<file path="config.mk">
export PLATFORM = ihp-sg13g2
export DESIGN_NAME = mem_port_arbiter
export DESIGN_NICKNAME = d
export VERILOG_FILES = /design/src/rtl/mem_port_arbiter.sv
export SDC_FILE = /design/constraint.sdc
export NUM_CORES = 1
export LEC_CHECK = 0
export ABC_AREA = 1
export BUFFER_PORTS_ARGS = -buffer_cell sg13g2_buf_1
export CAP_MARGIN = 10
export CELL_PAD_IN_SITES_DETAIL_PLACEMENT = 1
export CELL_PAD_IN_SITES_GLOBAL_PLACEMENT = 2
export CORE_MARGIN = 35
export CORE_UTILIZATION = 26
export DETAILED_ROUTE_END_ITERATION = 8
export PLACE_DENSITY_LB_ADDON = 0.25
export SYNTH_ARGS = -nofsm -noshare
export SYNTH_HDL_FRONTEND = slang
export SYNTH_SLANG_ARGS = --single-unit
</file>
<file path="constraint.sdc">
create_clock -name clk -period 1.3 [get_ports clk]
set_input_delay 0.13 -clock clk [delete_from_list [all_inputs] [get_ports clk]]
set_output_delay 0.13 -clock clk [all_outputs]
set_load 0.02 [all_outputs]
</file>
<file path="src/rtl/mem_port_arbiter.sv">
// Two-requester arbiter (instruction fetch vs. data) in front of a single memory port.
// Data wins ties unless fetch has been passed over STARVE_MAX times in a row; stuck requests time out.
module mem_port_arbiter #(
  parameter logic [7:0] TIMEOUT    = 8'd255,
  parameter logic [2:0] STARVE_MAX = 3'd4
) (
  input  logic        clk,
  input  logic        rst_n,
  // fetch requester
  input  logic        if_req,
  input  logic [31:0] if_addr,
  output logic [31:0] if_rdata,
  output logic        if_ready,
  // data requester
  input  logic        dm_req,
  input  logic        dm_we,
  input  logic [3:0]  dm_be,
  input  logic [31:0] dm_addr,
  input  logic [31:0] dm_wdata,
  output logic [31:0] dm_rdata,
  output logic        dm_ready,
  // shared memory port
  output logic        mem_req,
  output logic        mem_we,
  output logic [3:0]  mem_be,
  output logic [31:0] mem_addr,
  output logic [31:0] mem_wdata,
  input  logic        mem_ack,
  input  logic [31:0] mem_rdata,
  // status
  output logic        if_stall,
  output logic        dm_stall,
  output logic        bus_err
);

  localparam int unsigned AW = 32;
  localparam int unsigned DW = 32;
  localparam int unsigned BW = 4;
  localparam int unsigned SW = 3;
  localparam int unsigned TW = 8;

  typedef enum logic [1:0] {
    IDLE   = 2'd0,
    GNT_IF = 2'd1,
    GNT_DM = 2'd2
  } state_t;

  state_t          state;
  logic [SW-1:0]   starve_cnt;
  logic [TW-1:0]   wait_cnt;

  logic in_grant_c;
  logic ack_c;
  logic timeout_c;
  logic done_c;
  logic starved_c;

  // Completion decode: an ack always beats a same-cycle timeout.
  assign in_grant_c = (state == GNT_IF) || (state == GNT_DM);
  assign ack_c      = in_grant_c && mem_ack;
  assign timeout_c  = in_grant_c && !mem_ack && (wait_cnt == TIMEOUT);
  assign done_c     = ack_c || timeout_c;
  assign starved_c  = if_req && (starve_cnt == STARVE_MAX);

  assign if_ready = (state == GNT_IF) && done_c;
  assign dm_ready = (state == GNT_DM) && done_c;
  assign if_rdata = ((state == GNT_IF) && ack_c) ? mem_rdata : DW'(0);
  assign dm_rdata = ((state == GNT_DM) && ack_c) ? mem_rdata : DW'(0);

  assign if_stall = if_req && !if_ready;
  assign dm_stall = dm_req && !dm_ready;

  // Grant FSM with latched request bundle; requester inputs only matter in IDLE.
  always_ff @(posedge clk or negedge rst_n) begin
    if (!rst_n) begin
      state      <= IDLE;
      starve_cnt <= SW'(0);
      wait_cnt   <= TW'(0);
      bus_err    <= 1'b0;
      mem_req    <= 1'b0;
      mem_we     <= 1'b0;
      mem_be     <= BW'(0);
      mem_addr   <= AW'(0);
      mem_wdata  <= DW'(0);
    end else begin
      case (state)
        IDLE: begin
          if (dm_req && !starved_c) begin
            state     <= GNT_DM;
            mem_req   <= 1'b1;
            mem_we    <= dm_we;
            mem_be    <= dm_be;
            mem_addr  <= dm_addr;
            mem_wdata <= dm_wdata;
            wait_cnt  <= TW'(0);
            if (if_req && (starve_cnt < STARVE_MAX)) begin
              starve_cnt <= starve_cnt + SW'(1);
            end
          end else if (if_req) begin
            state      <= GNT_IF;
            mem_req    <= 1'b1;
            mem_we     <= 1'b0;
            mem_be     <= 4'hF;
            mem_addr   <= if_addr;
            mem_wdata  <= DW'(0);
            wait_cnt   <= TW'(0);
            starve_cnt <= SW'(0);
          end
        end
        GNT_IF, GNT_DM: begin
          if (done_c) begin
            state   <= IDLE;
            mem_req <= 1'b0;
            mem_we  <= 1'b0;
            mem_be  <= BW'(0);
            if (timeout_c) begin
              bus_err <= 1'b1;
            end
          end else begin
            wait_cnt <= wait_cnt + TW'(1);
          end
        end
        default: begin
          state   <= IDLE;
          mem_req <= 1'b0;
        end
      endcase
    end
  end

endmodule

</file>
After elaboration in Yosys (flattened, before gate mapping)
Cells that the tools add are included.
{ "totals": {"out_inout_bits": 139, "reg_bits": 84, "inputBits": 138, "mem_bits_rw": 0, "rom_bits": 0, "latch_bits": 0, "n_memories": 0, "word_cells": 76} }
{ "op_classes": {"add_sub_neg": 2, "n_div": 0, "n_eq_ne": 8, "n_shift": 0, "n_bitwise": 0, "multipliers": 0, "muxes": 28, "reduce_logical": 28, "magnitude_cmp": 1} }
{ "op_table": {"columns": ["op", "n"], "rows": [
  ["two-way mux 32 bit", 6],
  ["two-way mux 8 bit", 3],
  ["case mux 8 bit (2 select lines)", 1],
  ["logical AND 1 bit", 12],
  ["two-way mux 4 bit", 3],
  ["AND reduction 3 bit", 4],
  ["two-way mux 3 bit", 3],
  ["adder 8 x 1 -> 8 bit (second input constant)", 1],
  ["== test 8 bit (second input constant)", 1],
  ["case mux 4 bit (2 select lines)", 1],
  ["two-way mux 2 bit", 3],
  ["two-way mux 1 bit", 5],
  ["logical NOT 1 bit", 4],
  ["!= test 2 bit (second input constant)", 2],
  ["case mux 1 bit (2 select lines)", 2],
  ["case mux 2 bit (2 select lines)", 1],
  ["AND reduction 2 bit", 2],
  ["nonzero test 2 bit", 2],
  ["adder 3 x 1 -> 3 bit (second input constant)", 1],
  ["== test 3 bit (second input constant)", 1],
  ["less-than comparator 3 bit (second input constant)", 1],
  ["!= test 3 bit (second input constant)", 1],
  ["== test 2 x 1 -> 1 bit (second input constant)", 1],
  ["== test 2 bit (second input constant)", 1],
  ["other kinds (4)", 5]
]} }

Logic depth before layout (Yosys ltp)
Gate-level depths: netlist of run 1.
{ "logic_depth": {"word_depth": 8, "depth_mapped": 10, "depth_no_buf": 8} }

Worst setup path after synthesis of run 1
Ideal clock, no wire load.
{ "synth_path": {"path_kind": "register to output", "startpoint": "register wait_cnt[0]", "endpoint": "output port dm_stall", "slack_ns": 0.093, "stages_incl_launch_ff": 8, "required_time_ns": 1.170, "arrival_time_ns": 1.077, "path_buffers": 0, "path_cell_list": "dfrbpq_1 > nand3_1 > nor3_2 > nand4_1 > nand2_1 > inv_1 > nor2b_1 > nor2b_1"} }
{ "synth_between": {"elab_chain_cells": 6} }
{ "synth_rtl": {"columns": ["item", "line", "rtl"], "rows": [
  ["start: declaration", "50", "logic [TW-1:0] wait_cnt;"],
  ["start signal: assignment", "120", "wait_cnt <= wait_cnt + TW'(1);"],
  ["== test 8 bit", "61", "assign timeout_c = in_grant_c && !mem_ack && (wait_cnt == TIMEOUT);"],
  ["logical AND 1 bit", "61", null],
  ["logical OR 1 bit", "62", "assign done_c = ack_c || timeout_c;"],
  ["logical AND 1 bit", "66", "assign dm_ready = (state == GNT_DM) && done_c;"],
  ["via dm_ready", "21", "output logic dm_ready,"],
  ["logical NOT 1 bit", "71", "assign dm_stall = dm_req && !dm_ready;"],
  ["logical AND 1 bit", "71", null],
  ["end: declaration", "32", "output logic dm_stall,"]
]} }
The timed path passes the listed nets, and every way through them passes these cells.

Final worst setup path of run 1
{ "layout_path": {"startpoint": "register wait_cnt[2]", "endpoint": "output port if_stall"} }
{ "layout_between": {"elab_chain_cells": 6} }
{ "layout_rtl": {"columns": ["item", "line", "rtl"], "rows": [
  ["== test 8 bit", "61", null],
  ["logical AND 1 bit", "61", null],
  ["logical OR 1 bit", "62", null],
  ["logical AND 1 bit", "65", "assign if_ready = (state == GNT_IF) && done_c;"],
  ["logical NOT 1 bit", "70", "assign if_stall = if_req && !if_ready;"],
  ["logical AND 1 bit", "70", null],
  ["end: declaration", "31", "output logic if_stall,"]
]} }
Every way passes these cells.

==> results.md, run 1 <==
- Gate Count Post-Synth: 546
- Drt total wl: 29.85 mm
- Die Width: 242.6 um
- Crit-path max FO: 3
- Boundary Pins: 277
- CTS buffer count: 17
- Initial antenna violation count: 0
- Status: finished, violations left
- Initial Util: 0.2703
- Sequential standard cell area: 4124 um^2
- Metal2 Wirelength: 13.88 mm
- Min Hold Slack: 0.01458 ns
- CTS tree: built
- Clk slew on worst S/H paths: 0.03 ns
- Total power draw: 12.46 mW
- Commonest non-fill, non-tap cell in the layout: buf_1
- Critical path arrival: 1.26 ns
- Layout fillers: 2141
- Drt initial violations: 193
- Worst vdd ir: 13820 uV
- Highest clock rate: 0.7203 GHz
- Multi-input logic area: 3019 um^2
- Setup_tns: -0.2240 ns
- Die area: 58850 um^2
- Depth of the CTS H-tree: 4
- GPL Wtd Cong: 0.6159
- Most frequent cells in the layout: buf_1 (298), o21ai_1 (104), nand2_1 (91)
- Max-Cap Viols: 0
- Failing checks: fanout limit, setup timing
- Flop2flop setup slack: 0.12 ns
- Synth Register Bits: 84
- Minimum clock period: 1.388 ns
- Average size of a mapped cell: 14.19 um^2
- Drt wl/cell: 31.66 um
- Via density: 5.011
- Post-synthesis sequential area ratio: 0.5313
- Endpoints failing setup: 4
- Gr usage total: 0.06610
- Final worst-path setup slack: -0.08840 ns
- CTS Root Cell: buf_8
- First-pass GRT wire length: 41.88 mm
- Top post-synthesis cells by area: dfrbpq_1 (53%), o21ai_1 (12%), nand2_1 (8.9%), nor2_1 (7.5%), inv_1 (5.3%)
- Slew at the pin closest to its max-slew limit: 0.2524 ns
- Core area: 28660 um^2
- Fraction of layout cells with a size suffix above 1: 0.1315
- Detailed placer's ending HPWL: 25.62 mm
- Relative slew slack: 0.8993
- Gr ovfl total: 0
- Mapped Area: 7746 um^2
- # diodes: 0
- Vias in the first global route: 5354
- Number of hold violations in the final report: 0
- Port bufs: 276
- CTS sink cnt: 84
- Kind of end point of the critical path: output port
- Residual DRC: 0
- Area leader, netlist: dfrbpq_1
- Clock Latency Late Sink: 0.30 ns
- TAP cells: 0
- Pre-antenna DRT Iters: 4
- Tcrit/Tclk final: 1.068
- Metal3 wire len: 15.89 mm
- Yosys top cell area share: 0.5313
- DP Area: 10140 um^2
- Chip Height: 242.6 um
- Synth Warn #: 1
- Cell area after layout: 11870 um^2
- CP Class: reg -> out
- Synthesized Nets: 684
- RSZ-0062 raised after global routing: true
- Worst setup SP type: register
- Power Density: 1050 nW/um^2
- Standard-cell rows: 44
- HP Class: in -> reg
- Pin count of the biggest net entering global routing: 17
- Pins Over Slew Limit: 0
- Count of different cell masters after synthesis: 19
- Metal4 WL: 80 um
- Placed cells: 867
- Leakage: 1032 nW
- Non-Filler Instances: 943
- Layout Nets: 1071
- CP required: 1.17 ns
- CTS Buffer Depth: 2
- Max-fanout violation count: 1
- Vias: 4725
- Area grow syn2layout: 53.20%
- Antenna violation net count after detailed routing: 0
- Clock Skew: 0.003508 ns
==> cell families (layout without fill, tap and decap cells) <==
| family | Yosys count | count (layout) | synth area share |
|---|---|---|---|
| compound gates | 108 | 108 | 0.1265 |
| buf+inv | 106 | 503 | 0.08995 |
| flops | 84 | 84 | 0.5313 |
| simple gates | 248 | 248 | 0.2523 |
==> critical path: stages, from the launching register on <==
cell and delay, ns:
dfrbpq_2 0.19, nand3_1 0.12, nor3_2 0.13, nand4_1 0.11, buf_2 0.11, nand2_2 0.03, inv_2 0.04, nor2b_2 0.08
nor2b_1 0.05, buf_2 0.11
==> layer usage <==
layer	GRT usage	vias up	part of all wire
Metal1	-	2554	-
Metal2	0.1399	2153	0.46
Metal4	0	0	0.0027
Metal3	0.1253	18	0.53
Metal5	0	-	0
==> power breakdown <==
group	internal, mW	switching [mW]
Clock	1.87	0.848
Combinational	1.46	2.76
Sequential	5.15	0.382
Total	8.47	3.99
==> Yosys cell counts, drive strengths merged <==
cell type / n
nand3: 15
nand4: 1
dfrbpq: 84
nand2b: 39
and2: 1
nor2: 80
a21oi: 4
nor2b: 7
buf: 31
nor3: 4
inv: 75
nand2: 100
o21ai: 104
nand3b: 1
==> metrics by stage <==
| stage | worst slack, ns | utilization |
|---|---|---|
| after floorplan | 0.09348 | - |
| after global placement | 0.1281 | 0.3536 |
| after detailed placement | 0.04378 | 0.3539 |
| after CTS | -0.1025 | 0.4045 |
| after global routing | -0.2122 | 0.4140 |
| final | -0.08840 | 0.4140 |
==> flip-flops by register name, summed over array words and instances (netlist names) <==
signal,count
mem_be,4
state,2
wait_cnt,8
mem_req,1
mem_wdata,32
mem_addr,32
bus_err,1
mem_we,1
starve_cnt,3
==> layout make-up <==
class	instances	share of cell area
multi-input cells	356	0.2544
clock inverters	12	0.005505
repair buffers	399	0.2948
clock buffers	17	0.06315
flip-flops and latches	84	0.3476
inverters	75	0.03456
==> path summary, 6_finish.rpt <==
kind,from,endpoint,cells past startpoint
max,wait_cnt[2]$_DFFE_PN0P_,if_stall,9
min,dm_wdata[20],mem_wdata[20]$_DFFE_PN0P_,3
max reg2reg,wait_cnt[2]$_DFFE_PN0P_,wait_cnt[0]$_DFFE_PN0P_,10
min reg2reg,bus_err$_DFFE_PN0P_,bus_err$_DFFE_PN0P_,1
max in group asynchronous,rst_n,starve_cnt[0]$_DFFE_PN0P_,4
min in group asynchronous,rst_n,mem_wdata[21]$_DFFE_PN0P_,1
==> what timing repair did <==
item / 4_1_cts / 5_1_grt
setup buffers: 10 / 10
pin swaps: 3 / 3
setup endpoints to repair: 66 / 95
gates cloned: 0 / 0
gates resized for setup: 41 / 51
hold buffers: 28 / 0
endpoints found under the hold margin: 28 / 0
Power figures use the tool's default switching activity.
==> run 2: changes to the inputs <==
ABC_AREA = 0   (was 1)
CORE_UTILIZATION = 29   (was 26)
==> results.md, run 2 <==
- Worst vdd ir: 17070 uV (+24%)
- DP Area: 10240 um^2 (+0.98%)
- Initial antenna violation count: 0 (unchanged)
- Depth of the CTS H-tree: 4 (unchanged)
- Post-synthesis sequential area ratio: 0.4997 (-0.03160)
- Utilization after layout: 0.4503 (+0.03631)
- Yosys top cell area share: 0.4997 (-0.03160)
- Gate Count Post-Synth: 434 (-21%)
- Via density: 5.392 (+7.6%)
- Most frequent cells in the layout: buf_1 (258), and2_1 (98), dfrbpq_1 (78)
- Pre-antenna DRT Iters: 4 (unchanged)
- Power Density: 940.1 nW/um^2 (-10%)
- Pins Over Slew Limit: 0 (unchanged)
- Core area: 27380 um^2 (-4.5%)
- Vias: 4330 (-8.4%)
- Vias in the first global route: 4667 (-13%)
- Port bufs: 276 (unchanged)
- CTS buffer count: 17 (unchanged)
- Slew at the pin closest to its max-slew limit: 0.3206 ns (+0.06818 ns)
- Detailed placer's ending HPWL: 25.08 mm (-2.1%)
- Synth top cells by count: and2_1 (100), dfrbpq_1 (84), mux2_1 (69)
- Synthesized Nets: 572 (-16%)
- Top Registers: mem_addr: 32 flops, mem_wdata: 32 flops, wait_cnt: 8 flops
- Area grow syn2layout: 49.75%
- Failing checks: fanout limit
- GRT Max-Usage Layer: Metal2
- Commonest non-fill, non-tap cell in the layout: buf_1
- Status: finished, violations left
- Gr ovfl total: 0 (unchanged)
- Clk slew on worst S/H paths: 0.03 ns (about the same)
- First-pass GRT wire length: 41.31 mm (-1.4%)
- # diodes: 0 (unchanged)
- Boundary Pins: 277 (unchanged)
- Leakage: 972.7 nW (-5.7%)
- Synth Register Bits: 84 (unchanged)
- Gr usage total: 0.06793 (+0.001829)
- CTS tree: built
- Mapped Area: 8236 um^2 (+6.3%)
- HP Class: in -> reg
- Minimum clock period: 1.288 ns (-0.1004 ns)
- CTS sink cnt: 84 (unchanged)
- Fraction of layout cells with a size suffix above 1: 0.1569 (+0.02542)
- Reg2reg path depth: 6 (-4)
- Post-synth top flop: dfrbpq_1
- Sequential standard cell area: 4126 um^2 (about the same)
- Die area: 56890 um^2 (-3.3%)
- Synth Warn #: 1 (unchanged)
- Relative slew slack: 0.8721 (-0.02719)
- Pin count of the biggest net entering global routing: 17 (unchanged)
- Metal2 Wirelength: 17.69 mm (+27%)
- Metal4 WL: 265 um (+230%)
- CTS Root Cell: buf_8
- Clock Skew: 0.01132 ns (+0.007815 ns)
- Metal3 wire len: 12.04 mm (-24%)
- Count of different cell masters after synthesis: 28 (+9)
- CTS Buffer Depth: 2 (unchanged)
- CP Class: reg -> out
- Crit-path max FO: 8 (+5)
- Metal3 Usage GRT: 0.09944 (-0.02585)
- Drt total wl: 30.00 mm (+0.48%)
- Average size of a mapped cell: 18.98 um^2 (+34%)
- TAP cells: 0 (unchanged)
- Clock Latency Late Sink: 0.30 ns (about the same)
- Standard-cell rows: 43 (-2.3%)
- Drt wl/cell: 37.36 um (+18%)
- Setup_tns: 0 ns (+0.2240 ns)
- Residual DRC: 0 (unchanged)
- Chip Height: 238.5 um (-1.7%)
- Max-fanout violation count: 1 (unchanged)
- Antenna violation net count after detailed routing: 0 (unchanged)
- Max-Cap Viols: 0 (unchanged)
- GPL Wtd Cong: 0.6057 (-1.7%)
- Layout fillers: 1896 (-11%)
- Hold path cells: 2 (-1)
- Tcrit/Tclk final: 0.9908 (-0.07724)
- Highest clock rate: 0.7764 GHz (+7.8%)
- Number of hold violations in the final report: 0 (unchanged)
- Initial Util: 0.3007 (+0.03048)
- CP required: 1.17 ns (about the same)
- Final worst-path setup slack: 0.01201 ns (+0.1004 ns)
- Critical path arrival: 1.16 ns (-0.10 ns)
- Multi-input logic area: 3495 um^2 (+16%)
- Most frequent cell after synthesis: and2_1
- Cell area after layout: 12330 um^2 (+3.9%)
- Drt initial violations: 172 (-11%)
- Endpoints failing setup: 0 (-4)
- Placement Setup Slack: 0.04748 ns (+0.003700 ns)
- Min Hold Slack: 0.01533 ns (+0.0007485 ns)
- RSZ-0062 raised after global routing: true
- Layout Nets: 931 (-13%)
- Area leader, netlist: dfrbpq_1
- Top post-synthesis cells by area: dfrbpq_1 (50%), mux2_1 (15%), and2_1 (11%), a21o_1 (5.7%), o21ai_1 (2.5%)
- Metal2 Usage GRT: 0.1807 (+0.04080)
- Kind of end point of the critical path: output port
- Worst setup SP type: register
- Die Width: 238.5 um (-1.7%)
- Metal4 Use GR: 0 (unchanged)
run 2: kinds of logic (layout without fill, tap and decap cells):
group,Yosys count,in the layout,synth area share
flops,84,84,0.4997
simple gates,152,152,0.1666
xor+xnor,2,2,0.003525
mux,69,69,0.1520
compound gates,73,73,0.09869
buf+inv,54,423,0.07953
run 2: stage by stage:
stage / total power [mW] / std cells
final: 11.59 / 803
after global routing: 12.17 / 803
after CTS: 11.60 / 788
after detailed placement: 8.624 / 731
after global placement: 8.565 / 731
after floorplan: 7.376 / 434
run 2: timing repair:
| item | 4_1_cts | 5_1_grt |
|---|---|---|
| endpoints found under the setup margin | 62 | 106 |
| pin swaps | 15 | 13 |
| setup buffers | 11 | 7 |
| gates cloned | 0 | 0 |
| hold buffers | 18 | 8 |
| endpoints found under the hold margin | 18 | 8 |
| resized for setup | 80 | 48 |
run 2: report_power, final:
part / switching (mW) / internal (mW)
Clock: 0.857 / 1.87
Combinational: 2.01 / 1.61
Sequential: 0.335 / 4.90
Total: 3.21 / 8.39
run 2: layout make-up:
class / count / share of cell area
repair buffers: 376 / 0.3081
flip-flops and latches: 84 / 0.3346
clock buffers: 17 / 0.06076
multi-input cells: 296 / 0.2834
clock inverters: 12 / 0.005296
inverters: 18 / 0.007945
run 2: path summary, 6_finish.rpt:
path / from / endpoint / slack, ns
setup / recovery: state[1]$_DFFE_PN0P_ / if_rdata[23] / 0.01
hold / removal: dm_wdata[13] / mem_wdata[13]$_DFFE_PN0P_ / 0.02
setup reg to reg: starve_cnt[2]$_DFFE_PN0P_ / mem_addr[18]$_DFFE_PN0P_ / 0.11
hold reg to reg: mem_be[0]$_DFFE_PN0P_ / mem_be[0]$_DFFE_PN0P_ / 0.28
max in group asynchronous: rst_n / mem_addr[16]$_DFFE_PN0P_ / 0.78
min in group asynchronous: rst_n / mem_wdata[15]$_DFFE_PN0P_ / 0.11
run 2: layer usage:
metal / vias up / part of all wire
Metal1: 2246 / -
Metal2: 2040 / 0.59
Metal3: 44 / 0.40
Metal4: 0 / 0.0088
Metal5: - / 0
run 2: critical path, cell delays in order (launching register included):
cell and delay [ns]:
dfrbpq_2 0.20, nand2b_1 0.13, nor2_2 0.13, buf_8 0.11, buf_8 0.07, and2_1 0.11
buf_8 0.09
==> run 3: changes to the inputs <==
CTS_BUF_LIST = sg13g2_buf_8   (was not set)
==> results.md, run 3 (synthesis gave the netlist of run 2 again) <==
- Commonest non-fill, non-tap cell in the layout: buf_1
- Pins Over Slew Limit: 0 (unchanged)
- Net Switching: 3.002 mW (-6.4%)
- Slew at the pin closest to its max-slew limit: 0.2944 ns (-0.02617 ns)
- Drt wl/cell: 37.48 um (+0.34%)
- TAP cells: 0 (unchanged)
- Endpoints failing setup: 0 (unchanged)
- Area grow syn2layout: 34.13%
- # diodes: 0 (unchanged)
- Crit-path max cell delay: 0.22 ns (+0.02 ns)
- Tcrit/Tclk final: 0.9634 (-0.02732)
- Metal2 Usage GRT: 0.1741 (-0.006563)
- Clock power frac: 0.163 (-0.072)
- Most frequent cells in the layout: buf_1 (282), and2_1 (98), dfrbpq_1 (78)
- Drt total wl: 28.90 mm (-3.7%)
- Port bufs: 276 (unchanged)
- Hold Crit Endpoint: mem_wdata[22]$_DFFE_PN0P_
- Layout fillers: 1972 (+4.0%)
- CTS tree: built
- Die Width: 238.5 um (unchanged)
- Max-fanout violation count: 1 (unchanged)
- Cell repeated most along the worst path: buf_4
- Highest clock rate: 0.7984 GHz (+2.8%)
- Metal4 Use GR: 0 (unchanged)
- Relative slew slack: 0.8826 (+0.01044)
- Pin count of the biggest net entering global routing: 17 (unchanged)
- Number of hold violations in the final report: 0 (unchanged)
- Worst vdd ir: 18130 uV (+6.2%)
- CTS buffer count: 17 (unchanged)
- Boundary Pins: 277 (unchanged)
- Top Registers: mem_addr: 32 flops, mem_wdata: 32 flops, wait_cnt: 8 flops
- Gr usage total: 0.06594 (-0.001987)
- Reg2reg path depth: 6 (unchanged)
- Power share of the combinational group: 0.329 (+0.016)
- Hold Crit Start: dm_wdata[22]
- CP Class: reg -> out
- RSZ-0062 raised after global routing: true
- GRT Max-Usage Layer: Metal2
- Total power draw: 10.35 mW (-11%)
- CTS Root Cell: buf_8
- CP required: 1.17 ns (about the same)
- Sequential power share: 0.508 (+0.056)
- Crit-path max FO: 8 (unchanged)
- Vias in the first global route: 4568 (-2.1%)
- Switch share: 0.2902 (+0.01363)
- Pint: 7.343 mW (-12%)
- Pre-antenna DRT Iters: 4 (unchanged)
- Kind of end point of the critical path: output port
- HP Class: in -> reg
- Core area: 27380 um^2 (unchanged)
- Via density: 5.372 (-0.37%)
- Critical path arrival: 1.12 ns (-0.04 ns)
- First-pass GRT wire length: 40.40 mm (-2.2%)
- Hold path cells: 2 (unchanged)
- Vias: 4142 (-4.3%)
- Depth of the CTS H-tree: 4 (unchanged)
- Clock Latency Late Sink: 0.24 ns (-0.06 ns)
- Chip Height: 238.5 um (unchanged)
- Failing checks: fanout limit
- Slowest-stage cell, CP: dfrbpq_2
- Clk slew on worst S/H paths: 0.03 ns (about the same)
- Leakage: 1017 nW (+4.6%)
- Residual DRC: 0 (unchanged)
- GPL Wtd Cong: 0.6057 (unchanged)
- Initial Util: 0.3007 (unchanged)
- RR Endpoint: mem_addr[17]$_DFFE_PN0P_
- Worst setup SP type: register
- Metal3 Usage GRT: 0.09754 (-0.001895)
- CTS sink cnt: 84 (unchanged)
- Max-Cap Viols: 0 (unchanged)
- Standard-cell rows: 43 (unchanged)
- Detailed placer's ending HPWL: 25.08 mm (unchanged)
- Antenna violation net count after detailed routing: 0 (unchanged)
- Die area: 56890 um^2 (unchanged)
- Power Density: 936.6 nW/um^2 (-0.38%)
- Clock Skew: 0.004684 ns (-0.006639 ns)
- Status: finished, violations left
- Gr ovfl total: 0 (unchanged)
- Flop2flop setup slack: 0.12 ns (about the same)
- Drt initial violations: 183 (+6.4%)
- Fraction of layout cells with a size suffix above 1: 0.1245 (-0.03240)
- Critical R2R Launch: state[0]$_DFFE_PN0P_
- Minimum clock period: 1.252 ns (-0.03552 ns)
- CP cell instances: nand2b_2 -> nor2_2 -> buf_4 -> buf_4 -> and2_1 -> buf_4
- Initial antenna violation count: 0 (unchanged)
- Layout Nets: 899 (-3.4%)
- Utilization after layout: 0.4034 (-0.04697)
- CTS Buffer Depth: 2 (unchanged)
run 3: per-layer routing:
layer / vias up / routed length [um]
Metal1: 2182 / -
Metal2: 1939 / 16850
Metal3: 21 / 11920
Metal4: 0 / 121
Metal5: - / 0
run 3: final cells by class:
cell class | count | area, um^2 | share of cell area
clock buffers | 17 | 401.0 | 0.03630
clock inverters | 12 | 65.32 | 0.005913
inverters | 18 | 97.98 | 0.008870
multi-input cells | 296 | 3487 | 0.3157
flip-flops and latches | 84 | 4126 | 0.3735
repair buffers | 344 | 2869 | 0.2597
run 3: critical path: cells and delay by family, from the launching register on:
kind	cells	cell delay, ns
AND/OR/NAND/NOR	3	0.32
flip-flops	1	0.22
buffers and inverters	3	0.35
run 3: metrics by stage:
| stage | cell area, um^2 | setup slack [ns] | cells | setup TNS, ns | hold WS, ns |
|---|---|---|---|---|---|
| 2_1_floorplan | 8236 | 0.2344 | 434 | 0 | 0.2270 |
| 3_3_place_gp | 10240 | 0.1066 | 731 | 0 | 0.2807 |
| 3_5_place_dp | 10240 | 0.04748 | 731 | 0 | 0.2776 |
| 4_1_cts | 10820 | -0.01276 | 762 | -0.02101 | 0.05743 |
| 5_1_grt | 11050 | -0.04902 | 771 | -0.5835 | 0.05000 |
| 6_report | 11050 | 0.04753 | 771 | 0 | 0.07551 |
run 3: timing repair:
item	in CTS	in global routing
pin swaps	1	4
setup buffers	2	10
hold buffers	0	0
endpoints found under the setup margin	55	92
resized for setup	40	28
run 3: how the worst max path moves through the flow:
stage / from / to / slack (ns) / cells past startpoint
2_1_floorplan: starve_cnt[0]$_DFFE_PN0P_ / mem_addr[19]$_DFFE_PN0P_ / 0.23 / 8
3_3_place_gp: starve_cnt[2]$_DFFE_PN0P_ / mem_addr[4]$_DFFE_PN0P_ / 0.11 / 6
3_5_place_dp: starve_cnt[2]$_DFFE_PN0P_ / mem_wdata[0]$_DFFE_PN0P_ / 0.05 / 6
4_1_cts: state[0]$_DFFE_PN0P_ / dm_rdata[16] / -0.01 / 6
5_1_grt: state[1]$_DFFE_PN0P_ / if_rdata[9] / -0.05 / 6
6_report: state[1]$_DFFE_PN0P_ / if_rdata[9] / 0.05 / 6
run 3: power by group through the flow:
stage               logic (mW)  clock network, mW  registers (mW)
floorplan                 1.65                  0            5.72
global placement          3.30                  0            5.27
detailed placement        3.33                  0            5.29
CTS                       3.39               1.74            5.27
global route              3.71               1.84            5.35
finish                    3.40               1.69            5.26
